### src/rtl/mem_bus_arbiter.sv
// mem_bus_arbiter: shares the single synchronous memory port among fetch (0),
// execute (1) and host/loader (2) using a registered one-hot grant, round-robin
// selection and a per-owner hold limit so no requester starves fetch.
//
// Ports:
//   clk, rst            clock (rising edge), asynchronous active-high reset
//   req_i[2:0]          per-requester access request (level)
//   we_i[2:0]           per-requester write enable, qualified by req_i
//   addr_i / wdata_i    per-requester address / write data, requester k at
//                       [k*W +: W]
//   gnt_o[2:0]          registered one-hot grant (or 000)
//   rvalid_o[2:0]       read-data-valid pulse, one cycle after a read beat
//   rdata_o             shared read data, valid where rvalid_o is set
//   mem_addr_o, mem_data_out_o, mem_we_o   memory request, driven only in a beat
//   mem_data_in_i       memory read data, valid one cycle after the address
module mem_bus_arbiter #(
  parameter int unsigned ADDR_W   = 8,
  parameter int unsigned DATA_W   = 8,
  parameter int unsigned MAX_HOLD = 4
) (
  input  logic                  clk,
  input  logic                  rst,
  input  logic [2:0]            req_i,
  input  logic [2:0]            we_i,
  input  logic [3*ADDR_W-1:0]   addr_i,
  input  logic [3*DATA_W-1:0]   wdata_i,
  output logic [2:0]            gnt_o,
  output logic [2:0]            rvalid_o,
  output logic [DATA_W-1:0]     rdata_o,
  output logic [ADDR_W-1:0]     mem_addr_o,
  output logic [DATA_W-1:0]     mem_data_out_o,
  output logic                  mem_we_o,
  input  logic [DATA_W-1:0]     mem_data_in_i
);

  localparam int unsigned NREQ   = 3;
  localparam int unsigned HOLD_W = $clog2(MAX_HOLD + 1);

  typedef enum logic {
    S_IDLE = 1'b0,
    S_OWN  = 1'b1
  } state_t;

  state_t              state_q, state_d;
  logic [1:0]          owner_q, owner_d;
  logic [2:0]          gnt_q, gnt_d;
  logic [1:0]          last_q, last_d;
  logic [HOLD_W-1:0]   hold_q, hold_d;
  logic                rd_pend_q, rd_pend_d;
  logic [1:0]          rd_id_q, rd_id_d;

  logic [1:0]          ptr, cand1, cand2, win;
  logic                win_found;
  logic                beat_c;
  logic                others_wait;
  logic                hold_limit;
  logic [HOLD_W:0]     hold_next;
  logic                take_win;

  // Modulo-3 increment of a requester index.
  function automatic logic [1:0] inc3(input logic [1:0] x);
    inc3 = (x == 2'd2) ? 2'd0 : x + 2'd1;
  endfunction

  function automatic logic [2:0] onehot(input logic [1:0] k);
    onehot = 3'b001 << k;
  endfunction

  // Round-robin search starting one past the last granted requester.
  always_comb begin
    ptr       = inc3(last_q);
    cand1     = inc3(ptr);
    cand2     = inc3(cand1);
    win_found = 1'b1;
    win       = ptr;
    if (req_i[ptr])        win = ptr;
    else if (req_i[cand1]) win = cand1;
    else if (req_i[cand2]) win = cand2;
    else                   win_found = 1'b0;
  end

  assign beat_c      = (state_q == S_OWN) && req_i[owner_q];
  assign others_wait = |(req_i & ~onehot(owner_q));
  assign hold_next   = {1'b0, hold_q} + (HOLD_W+1)'(1);
  // Compared with >= so a saturated counter still yields to a late waiter.
  assign hold_limit  = hold_next >= (HOLD_W+1)'(MAX_HOLD);

  // Next-state: grant movement, hold counting and read tracking.
  always_comb begin
    state_d   = state_q;
    owner_d   = owner_q;
    last_d    = last_q;
    hold_d    = hold_q;
    rd_pend_d = 1'b0;
    rd_id_d   = rd_id_q;
    take_win  = 1'b0;

    case (state_q)
      S_IDLE: begin
        take_win = win_found;
      end
      S_OWN: begin
        if (!req_i[owner_q]) begin
          // Release: owner has req low, so the search cannot pick it.
          take_win = win_found;
          if (!win_found) state_d = S_IDLE;
        end else begin
          rd_pend_d = ~we_i[owner_q];
          rd_id_d   = owner_q;
          if (hold_limit && others_wait) begin
            take_win = 1'b1;
          end else if (hold_q != HOLD_W'(MAX_HOLD)) begin
            hold_d = hold_q + HOLD_W'(1);
          end
        end
      end
      default: begin
        state_d = S_IDLE;
      end
    endcase

    if (take_win) begin
      state_d = S_OWN;
      owner_d = win;
      last_d  = win;
      hold_d  = '0;
    end

    gnt_d = (state_d == S_OWN) ? onehot(owner_d) : 3'b000;
  end

  // State registers.
  always_ff @(posedge clk or posedge rst) begin
    if (rst) begin
      state_q   <= S_IDLE;
      owner_q   <= 2'd0;
      gnt_q     <= 3'b000;
      last_q    <= 2'd2;
      hold_q    <= '0;
      rd_pend_q <= 1'b0;
      rd_id_q   <= 2'd0;
    end else begin
      state_q   <= state_d;
      owner_q   <= owner_d;
      gnt_q     <= gnt_d;
      last_q    <= last_d;
      hold_q    <= hold_d;
      rd_pend_q <= rd_pend_d;
      rd_id_q   <= rd_id_d;
    end
  end

  // Memory request mux: the owner's fields only during a beat, else zero.
  always_comb begin
    mem_addr_o     = '0;
    mem_data_out_o = '0;
    mem_we_o       = 1'b0;
    for (int k = 0; k < NREQ; k++) begin
      if (beat_c && owner_q == 2'(k)) begin
        mem_addr_o     = addr_i[k*ADDR_W +: ADDR_W];
        mem_data_out_o = wdata_i[k*DATA_W +: DATA_W];
        mem_we_o       = we_i[k];
      end
    end
  end

  assign gnt_o    = gnt_q;
  assign rvalid_o = rd_pend_q ? onehot(rd_id_q) : 3'b000;
  assign rdata_o  = rd_pend_q ? mem_data_in_i : '0;

endmodule
### config.mk
export PLATFORM = asap7
export DESIGN_NAME = mem_bus_arbiter
export DESIGN_NICKNAME = d
export VERILOG_FILES = /design/src/rtl/mem_bus_arbiter.sv
export SDC_FILE = /design/constraint.sdc
export NUM_CORES = 1
export LEC_CHECK = 0
export BUFFER_PORTS_ARGS = -buffer_cell BUFx4_ASAP7_75t_R
export CAP_MARGIN = 20
export CORE_MARGIN = 1.5
export CORE_UTILIZATION = 40
export CORNER = BC
export CTS_BUF_LIST = BUFx8_ASAP7_75t_R
export CTS_CLUSTER_SIZE = 24
export DETAILED_ROUTE_END_ITERATION = 16
export PLACE_DENSITY = 0.83
export SLEW_MARGIN = 20
export SYNTH_ARGS = -nofsm -noshare
export SYNTH_HDL_FRONTEND = slang
export SYNTH_SLANG_ARGS = --single-unit
### constraint.sdc
# times in ps, capacitances in fF
create_clock -name clk -period 280 [get_ports clk]
set_input_delay 56 -clock clk [delete_from_list [all_inputs] [get_ports clk]]
set_output_delay 56 -clock clk [all_outputs]
set_load 5 [all_outputs]
=== Word-level counts from Yosys, hierarchy flattened ===
Index checks and enable logic that the tools add are counted.

* Word-level logic and storage cells: 89
* Register bits: 14
* Output and inout bits: 31
* Input port bits: 64

* Mux-type cells: 46
* Equal/unequal tests: 7
* Bitwise operators: 4
* Shift-type cells: 3
* Magnitude comparators: 5
* Reductions and logical operators: 12
* Add/subtract/negate cells: 5

{| class="wikitable"
|+ Operators by type and width
! kind !! number
|-
| 8-bit two-way mux || 7
|-
| 3-bit two-way mux || 7
|-
| 1-bit two-way mux || 19
|-
| 2-bit two-way mux || 7
|-
| 2-bit by 3-bit < comparator with 1-bit output (second input constant) || 4
|-
| 1-bit binary-select mux with 2-bit select || 5
|-
| 1-bit by 2-bit << shifter with 3-bit output (first input constant) || 3
|-
| 2-bit == test (second input constant) || 4
|-
| 2-bit by 1-bit adder with 2-bit output (second input constant) || 3
|-
| 2-bit nonzero test || 3
|-
| 1-bit logical AND || 5
|-
| 3-bit by 1-bit adder with 4-bit output (second input constant) || 1
|-
| 4-bit by 3-bit >= comparator with 1-bit output (second input constant) || 1
|-
| 4-bit AND reduction || 1
|-
| 3-bit by 1-bit adder with 3-bit output (second input constant) || 1
|-
| 3-bit AND || 1
|-
| 3-bit inequality test (second input constant) || 1
|-
| 3-bit inverter || 1
|-
| 3-bit OR reduction || 1
|-
| 2-bit by 1-bit == test with 1-bit output (second input constant) || 1
|-
| 2-bit logical NOT || 1
|-
| 2-bit inequality test (second input constant) || 1
|-
| 1-bit inverter || 2
|-
| 1-bit one-hot mux with 2 select lines || 1
|-
| 2-bit AND reduction || 1
|}

=== Logic depth before layout (Yosys ltp) ===
Gate-level depths: netlist of the first run.

* Depth after elaboration: 16
* Gate-level depth with buffers: 7
* Depth with buffers taken out: 6

=== Least setup slack after synthesis of the first run ===
Ideal clock, no wire load.

* Path kind: flip-flop to output port
* From: register owner_q[0]
* To: output port mem_addr_o[2]
* Path buffers: 1
* Slack: 39.5 ps
* Required time: 224.0 ps
* Cell stages (with the launch flop): 7
* Arrival time: 184.5 ps
* Cells stage by stage: DFFASRHQNx1 AND2x2 AO21x1 AO22x1 AND2x2 BUFx2 OA211x2

* Longest elaborated chain between the ends: 7
* Elaborated cells between the ends (all ways): 12
* Classes of those cells: 2 x eq/ne; 5 x mux; 5 x reduce/logical

{| class="wikitable"
|+ RTL lines
! element !! RTL line !! text
|-
| start: declaration || 45 || <nowiki>logic [1:0] owner_q, owner_d;</nowiki>
|-
| start signal: assignment || 144 || <nowiki>owner_q <= owner_d;</nowiki>
|-
| 1-bit binary-select mux with 2-bit select || 82 || <nowiki>assign beat_c = (state_q == S_OWN) && req_i[owner_q];</nowiki>
|-
| 1-bit two-way mux (implied by the code) || 82 ||
|-
| 1-bit logical AND || 82 ||
|-
| 1-bit logical AND || 159 || <nowiki>if (beat_c && owner_q == 2'(k)) begin</nowiki>
|-
| 8-bit two-way mux (2 in a row) || 159 ||
|-
| 8-bit two-way mux (*) || 159 ||
|-
| end: declaration || 30 || <nowiki>output logic [ADDR_W-1:0] mem_addr_o,</nowiki>
|}

Every way passes the cells marked *; elsewhere a longest branch is shown, timed or not. The select of a mux whose other input is x is not followed.

=== Worst setup path in the final report of the first run ===
* From: register owner_q[0]
* To: output port mem_addr_o[6]

The elaborated chain is that of the path after synthesis.

==> flow_summary.ini, run 1 <==
[run_status]
status = finished, final reports clean

[logic_synthesis]
ys_ff_latch = 14
syn_area_sq_um = 17.92
yosysWarnings = 1
avgSynthCellArea_sq_um = 0.1280
yosysTopAreaCellShare_pct = 29.62
synth_area_leaders = DFFASRHQNx1 30%, OA22x2 12%, OA211x2 11%, AND2x2 7.3%, INVx1 5.1%
synth_top_area_cell = DFFASRHQNx1
synth_seq_area_share_pct = 29.62
syn_inst = 140
synthFlopType = DFFASRHQNx1
ys_async_sr_fraction_pct = 100.0
synth_cell_type_count = 27

[placed_design]
dp_slack_ps = 10.21
gp_congestion = 0.4855
dp_hpwl_microns = 473.2
io_buffers = 94

[layout]
multi_input_area_sq_um = 11.20
regArea_sq_um = 5.307
final_common_cell = BUFx4
num_antenna_cells = 0
final_cell_mix = 94 x BUFx4, 20 x INVx1, 17 x OA211x2
fin_nets = 314
synthToLayoutAreaGrowth_pct = 69.08
fillerInstances = 234
finish.utilization_pct = 70.39
drive_gt1_share_pct = 68.67

[clock_network]
clk_latency_ps = 33
clockBufferDepth = 2
htreeDepth = 1
clkSinkCount = 14
path_clk_slew_ps = 10
cts_tree = built
cts_root_buffer = BUFx8
cts_hold_buf = 0
numCtsBuffers = 3

[grt]
grt_max_degree = 25
grt_pass1_vias = 1708
grt_pass1_wl_microns = 877
overflow = 0
grt_util_all_layers_pct = 7.066

[worst_setup_path]
critical_path_class = flip-flop to output pin
startpoint_type = flip-flop
crit_family = flip-flops
path_buf_inv = 2
end_kind = output pin
critical_path.max_fanout = 8
arrival_ps = 219
crit_slowest_cell = DFFASRHQNx1
cp.required_ps = 224
crit_path_max_incr_delay_ps = 54
crit_chain = AND2x2, AO21x1, AO22x2, AND2x4, BUFx4f, OA21x2, BUFx4

[pwr]
p_leak_nw = 18.09
powerDensity_mw_per_mm2 = 28610
ir_drop_mv = 5.628

[detailed_routing]
wl_m4_microns = 46
routed.top_layer = M5
routedWlPerCell_microns = 1.899
wl_m3_microns = 256
drc_errors = 0
first_pass_iters = 2
postRouteAntennaNets = 0
drt_iter0_markers = 18
totalWireLength_microns = 564
vias = 1820
vias_per_cell = 6.128
wl_m2_microns = 211

[sta]
hold_viol_final = 0
setup_violations = 0
fin_tns_setup_ps = 0
drv_slew = 0
hold_ws_ps = 41.22
fin_worst_skew_ps = 1.343
fin_ws_ps = 5.418
rsz0062_at_grt = false
max_freq_mhz = 3642
finalCritPeriodShare_pct = 98.06
relSlewSlack_pct = 72.61
tightest_slew_ps = 87.66
period_minus_slack_ps = 274.6

[die]
core_area_sq_um = 43.04
dieArea_sq_um = 93.95
num_rows = 24
dieHeight_microns = 9.693
die_w_microns = 9.693
ios = 95
start_util_pct = 41.63

[flow_run]
max_cap_violations = 0

[min_path]
hp-class = flip-flop to flip-flop
==> registers in the layout (all words and copies together) (netlist names) <==
name       flops
hold_q         3
gnt_o          3
owner_q        2
last_q         2
rd_id_q        2
state_q        1
rd_pend_q      1
==> per-stage QoR <==
stage	cell area [sq um]	std cells	power [W]
4_1_cts	30.03	296	0.0008540
5_1_grt	30.30	297	0.0008957
3_3_place_gp	29.19	291	0.0007541
6_report	30.30	297	0.0008668
3_5_place_dp	29.19	291	0.0007565
2_1_floorplan	18.49	153	0.0005958
==> path summary, 6_finish.rpt <==
path | startpoint | to | slack (ps) | cells after the start
hold reg to reg | last_q[0] | last_q[0] | 41 | 1
setup reg to reg | owner_q[0] | hold_q[0] | 58 | 8
hold / removal | last_q[0] | last_q[0] | 41 | 1
setup / recovery | owner_q[0] | mem_addr_o[6] | 5 | 7
max in group asynchronous | rst | last_q[1] | 195 | 2
min in group asynchronous | rst | hold_q[0] | 47 | 2
==> synthesized netlist by cell type (4+ instances only) <==
library cell and n:
AOI21x1 4, AND2x2 15, AO21x1 7, DFFASRHQNx1 14, BUFx2 8, AND3x1 8, INVx1 21, OA21x2 5
OA22x2 15, OA211x2 17
==> kinds of logic (layout without fill, tap and decap cells) <==
kind of cell	Yosys count	after routing	synth area share [%]
other	1	14	0.2441
AND/OR/NAND/NOR	37	38	21.48
buffers and inverters	30	125	9.194
AO/OA/AOI/OAI	58	58	39.46
flip-flops	14	14	29.62
==> where the power goes <==
part           internal, W  total [W]  switching, W
registers         0.000117   0.000141     0.0000239
logic             0.000323   0.000634      0.000311
clock network    0.0000643  0.0000910     0.0000267
==> what timing repair did <==
action | CTS | global route
gates resized for setup | 1 | 5
setup buffers | 1 | 0
cloned | 0 | 1
pin swaps | 0 | 2
endpoints found under the setup margin | 16 | 16
==> final cells by class <==
| class | instances | area share, % |
|---|---|---|
| Multi-Input combinational cell | 96 | 36.96 |
| Timing Repair Buffer | 100 | 33.49 |
| Sequential cell | 14 | 17.52 |
| Tap cell | 48 | 4.620 |
| Inverter | 21 | 3.080 |
| Clock buffer | 4 | 2.310 |
| Tie cell | 14 | 2.021 |
==> routing by layer <==
layer	global-route usage [%]	up-vias
M7	0	-
M6	0	0
M5	4.035	0
M4	2.431	54
M3	12.88	123
M2	15.32	938
M1	-	705
No activity file was read; power rests on OpenSTA's default activity.
==> run 2: changes to the inputs <==
==> constraint.sdc (replaced) <==
# times in ps, capacitances in fF
create_clock -name clk -period 280 [get_ports clk]
set_input_delay 56 -clock clk [delete_from_list [all_inputs] [get_ports clk]]
set_output_delay 56 -clock clk [all_outputs]
set_load 1 [all_outputs]
==> run 2 against run 1 <==
Effect of this change: hold slack better by 0.33 ps; worst setup slack better by 1.8 ps; global-route usage is 0.10 points higher; largest cell class unchanged; largest power group unchanged; highest routed layer unchanged.
==> flow_summary.ini, run 2 (same netlist as run 1, synthesis figures left out) <==
[clock_network]
clk_latency_ps = 33
htreeDepth = 1
cts_hold_buf = 0
cts_root_buffer = BUFx8
path_clk_slew_ps = 10
numCtsBuffers = 3
clkSinkCount = 14
clockBufferDepth = 2
cts_tree = built

[detailed_routing]
postRouteAntennaNets = 0
first_pass_iters = 2
vias = 1832
totalWireLength_microns = 566
drc_errors = 0
drt_iter0_markers = 24
routedWlPerCell_microns = 1.912
vias_per_cell = 6.189

[worst_setup_path]
arrival_ps = 217
critical_path.max_fanout = 16
cp.required_ps = 224
critical_path_class = flip-flop to output pin
end_kind = output pin
startpoint_type = flip-flop

[pwr]
p_sw_share_pct = 35.49
seqPwrFrac_pct = 18.4
switchingPower_w = 0.0002743
power_frac_comb_pct = 69.8
p_leak_nw = 17.97
power.share.clock_pct = 11.8
ir_drop_mv = 5.720
powerDensity_mw_per_mm2 = 25650
total_power_w = 0.0007730
p_int_w = 0.0004987

[placed_design]
io_buffers = 94
gp_congestion = 0.4931
dp_hpwl_microns = 479.9
dp_slack_ps = 6.606
dp.cells = 290

[sta]
hold_viol_final = 0
finalCritPeriodShare_pct = 97.43
hold_ws_ps = 41.55
period_minus_slack_ps = 272.8
max_freq_mhz = 3666
drv_slew = 0
fin_ws_ps = 7.200
fin_tns_setup_ps = 0
relSlewSlack_pct = 72.07
setup_violations = 0
tightest_slew_ps = 89.39
fin_worst_skew_ps = 0.8716

[grt]
grt.m2_usage_pct = 15.21
grt_max_degree = 24
grt_pass1_vias = 1669
grt_util_all_layers_pct = 7.169
grt_pass1_wl_microns = 874
busiest_layer = M2
grt.m4_usage_pct = 2.598
overflow = 0
use_m3_pct = 12.82

[layout]
synthToLayoutAreaGrowth_pct = 68.18
regArea_sq_um = 5.307
fin_nets = 313
multi_input_area_sq_um = 11.17
fillerInstances = 242
fin_cells = 296
num_antenna_cells = 0
final_common_cell = BUFx4
drive_gt1_share_pct = 67.74
final_cell_mix = 94 x BUFx4, 21 x INVx1, 17 x OA211x2

[die]
dieArea_sq_um = 93.95
start_util_pct = 41.63
num_rows = 24
die_w_microns = 9.693
dieHeight_microns = 9.693
core_area_sq_um = 43.04
ios = 95

[run_status]
status = finished, final reports clean

[min_path]
hp-class = flip-flop to flip-flop

[flow_run]
max_cap_violations = 0
-- run 2: changes by cell type in the layout (fill, tap and decap cells not counted), sizes merged --
cell,change
BUF,-1
-- run 2: layout make-up --
cell class | instances | share of cell area [%]
Multi-Input combinational cell | 96 | 37.06
Clock buffer | 4 | 2.322
Inverter | 21 | 3.048
Timing Repair Buffer | 99 | 33.28
Tie cell | 14 | 2.032
Sequential cell | 14 | 17.61
Tap cell | 48 | 4.644
-- run 2: critical path, stage by stage, from the launching register on --
cell and delay [ps]:
DFFASRHQNx1 51, BUFx3 20, BUFx3 21, NAND2x1 40
OA211x2 31, BUFx4 18
-- run 2: power by group through the flow --
| stage | sequential [W] | combinational (W) | clock [W] |
|---|---|---|---|
| after global routing | 0.000145 | 0.000563 | 0.0000945 |
| after global placement | 0.000143 | 0.000520 | 0 |
| after floorplan | 0.000144 | 0.000366 | 0 |
| after detailed placement | 0.000144 | 0.000523 | 0 |
| after CTS | 0.000143 | 0.000526 | 0.0000919 |
| final | 0.000142 | 0.000539 | 0.0000914 |
-- run 2: stage by stage --
| stage | utilization (%) | instance area, sq um |
|---|---|---|
| global route | 70.02 | 30.14 |
| global placement | 67.62 | 29.10 |
| CTS | 69.38 | 29.86 |
| finish | 70.02 | 30.14 |
| detailed placement | 67.62 | 29.10 |
| floorplan | - | 18.49 |
-- run 2: repair_timing --
item | in CTS | in global routing
setup buffers | 0 | 1
gates resized for setup | 1 | 2
setup endpoints to repair | 15 | 15
pin swaps | 0 | 1
gates cloned | 0 | 1
-- run 2: final timing paths --
| check | start | slack (ps) | endpoint | cells past startpoint |
|---|---|---|---|---|
| worst max-delay path | owner_q[0] | 7 | mem_data_out_o[5] | 5 |
| worst min-delay path | last_q[0] | 42 | last_q[0] | 1 |
| worst max register to register | owner_q[0] | 64 | hold_q[0] | 6 |
| worst min register to register | last_q[0] | 42 | last_q[0] | 1 |
| max in group asynchronous | rst | 194 | last_q[1] | 2 |
| min in group asynchronous | rst | 46 | hold_q[1] | 2 |
-- run 2: layer usage --
layer	wire length, microns	up-vias
M6	0	0
M2	206	924
M7	0	-
M1	-	703
M5	52	0
M4	55	55
M3	252	150
==> run 3: changes to the inputs <==
--- a/config.mk
+++ b/config.mk
@@ -7,6 +7,7 @@
 export LEC_CHECK = 0
 export BUFFER_PORTS_ARGS = -buffer_cell BUFx4_ASAP7_75t_R
 export CAP_MARGIN = 20
+export CORE_ASPECT_RATIO = 0.7
 export CORE_MARGIN = 1.5
 export CORE_UTILIZATION = 40
 export CORNER = BC
==> run 3 against run 2 <==
Effect of this change: global-route usage down 0.33 points; critical path depth is 2 higher; cell area down 1.7%; utilization is 0.90 points lower; clock-buffer cell count is the same; hold slack worse by 0.81 ps; fmax rose by 0.58%; critical endpoint is now mem_addr_o[6]; final cell count decreased by 3.4%; die area increased by 0.67%; sequential power hardly changed; sequential share of layout area grew 0.30 points.
==> flow_summary.ini, run 3 (same netlist as run 1, synthesis figures left out) <==
[detailed_routing]
wl_m4_microns = 60
first_pass_iters = 2
vias = 1756
wl_m2_microns = 191
vias_per_cell = 6.140
routedWlPerCell_microns = 1.892
postRouteAntennaNets = 0
wl_m3_microns = 228
routed.top_layer = M5
drc_errors = 0
drt_iter0_markers = 35
totalWireLength_microns = 541

[die]
dieArea_sq_um = 94.58
ios = 95
dieHeight_microns = 8.599
start_util_pct = 41.80
core_area_sq_um = 42.87
die_w_microns = 11.00
num_rows = 20

[clock_network]
clk_latency_ps = 33
clkSinkCount = 14
path_clk_slew_ps = 10
cts_root_buffer = BUFx8
clockBufferDepth = 2
numCtsBuffers = 3
cts_hold_buf = 0
htreeDepth = 1
cts_tree = built

[worst_setup_path]
arrival_ps = 215
startpoint_type = flip-flop
critical_path.max_fanout = 16
crit_slowest_cell = DFFASRHQNx1
regToRegSetupSlack_ps = 66
cp.required_ps = 224
crit_path_max_incr_delay_ps = 50
end_kind = output pin
crit_chain = AND2x2, AO21x1, AO22x1, AND2x4, BUFx3, OA21x2, BUFx4
critical_path_class = flip-flop to output pin

[layout]
num_antenna_cells = 0
synthToLayoutAreaGrowth_pct = 65.34
drive_gt1_share_pct = 67.07
final_area_sq_um = 29.63
final_cell_mix = 94 x BUFx4, 21 x INVx1, 17 x OA211x2
fin_cells = 286
final_common_cell = BUFx4
fin_nets = 311

[pwr]
total_power_w = 0.0007544
ir_drop_mv = 7.903
p_leak_nw = 17.64
powerDensity_mw_per_mm2 = 25460

[sta]
hold_ws_ps = 40.74
setup_violations = 0
drv_slew = 0
tightest_slew_ps = 89.25
fin_worst_skew_ps = 0.8388
period_minus_slack_ps = 271.2
rsz0062_at_grt = false
max_freq_mhz = 3687
fin_tns_setup_ps = 0
hold_viol_final = 0
relSlewSlack_pct = 72.11
finalCritPeriodShare_pct = 96.86

[placed_design]
io_buffers = 94
dpl_cell_area_sq_um = 28.78
dp_hpwl_microns = 471.1
gp_congestion = 0.5575
dp.cells = 281

[grt]
grt_pass1_vias = 1740
grt_pass1_wl_microns = 845
overflow = 0
grt_max_degree = 24
grt_util_all_layers_pct = 6.837

[run_status]
status = finished, final reports clean

[flow_run]
max_cap_violations = 0

[min_path]
hp-class = flip-flop to flip-flop
-- run 3: changes by cell type in the layout (fill, tap and decap cells not counted) --
cell    before  now
AO22x2       2    1
AND2x6       1    0
BUFx3        5    4
AO22x1       2    3
-- run 3: repair_timing --
item / CTS / global route
gates resized for setup: 0 / 1
endpoints found under the setup margin: 16 / 16
setup buffers: 1 / 0
cloned: 0 / 0
-- run 3: path summary, 6_finish.rpt --
| kind | startpoint | endpoint | cells past startpoint |
|---|---|---|---|
| max | owner_q[0] | mem_addr_o[6] | 7 |
| min | last_q[0] | last_q[0] | 1 |
| max reg2reg | owner_q[0] | hold_q[0] | 6 |
| min reg2reg | last_q[0] | last_q[0] | 1 |
| max in group asynchronous | rst | last_q[1] | 2 |
| min in group asynchronous | rst | hold_q[1] | 2 |
-- run 3: layer usage --
| metal | vias to the layer above | global-route usage (%) |
|---|---|---|
| M7 | - | 0 |
| M6 | 0 | 0 |
| M5 | 0 | 4.216 |
| M4 | 57 | 3.674 |
| M3 | 138 | 11.55 |
| M2 | 863 | 14.50 |
| M1 | 698 | - |
-- run 3: where the power goes --
| part | total [W] | switching, W | internal, W |
|---|---|---|---|
| clock | 0.0000900 | 0.0000257 | 0.0000643 |
| sequential | 0.000141 | 0.0000232 | 0.000117 |
| combinational | 0.000524 | 0.000219 | 0.000305 |
-- run 3: layout make-up --
class                           count  area (sq um)
Clock buffer                        4        0.6998
Tap cell                           40         1.166
Sequential cell                    14         5.307
Fill cell                         249         13.24
Multi-Input combinational cell     95         10.98
Inverter                           21        0.9185
Tie cell                           14        0.6124
Timing Repair Buffer               98         9.944
-- run 3: critical path: cells and delay by family (launching register included) --
family          cells  cell delay [ps]
compound gates      3               51
flops               1               50
buf+inv             2               37
simple gates        2               43
-- run 3: stage by stage --
| stage | util, % | setup slack, ps |
|---|---|---|
| 5_1_grt | 69.12 | 2.977 |
| 3_3_place_gp | 67.14 | 15.02 |
| 2_1_floorplan | - | 46.71 |
| 6_report | 69.12 | 8.780 |
| 4_1_cts | 68.98 | 0.6966 |
| 3_5_place_dp | 67.14 | 13.24 |
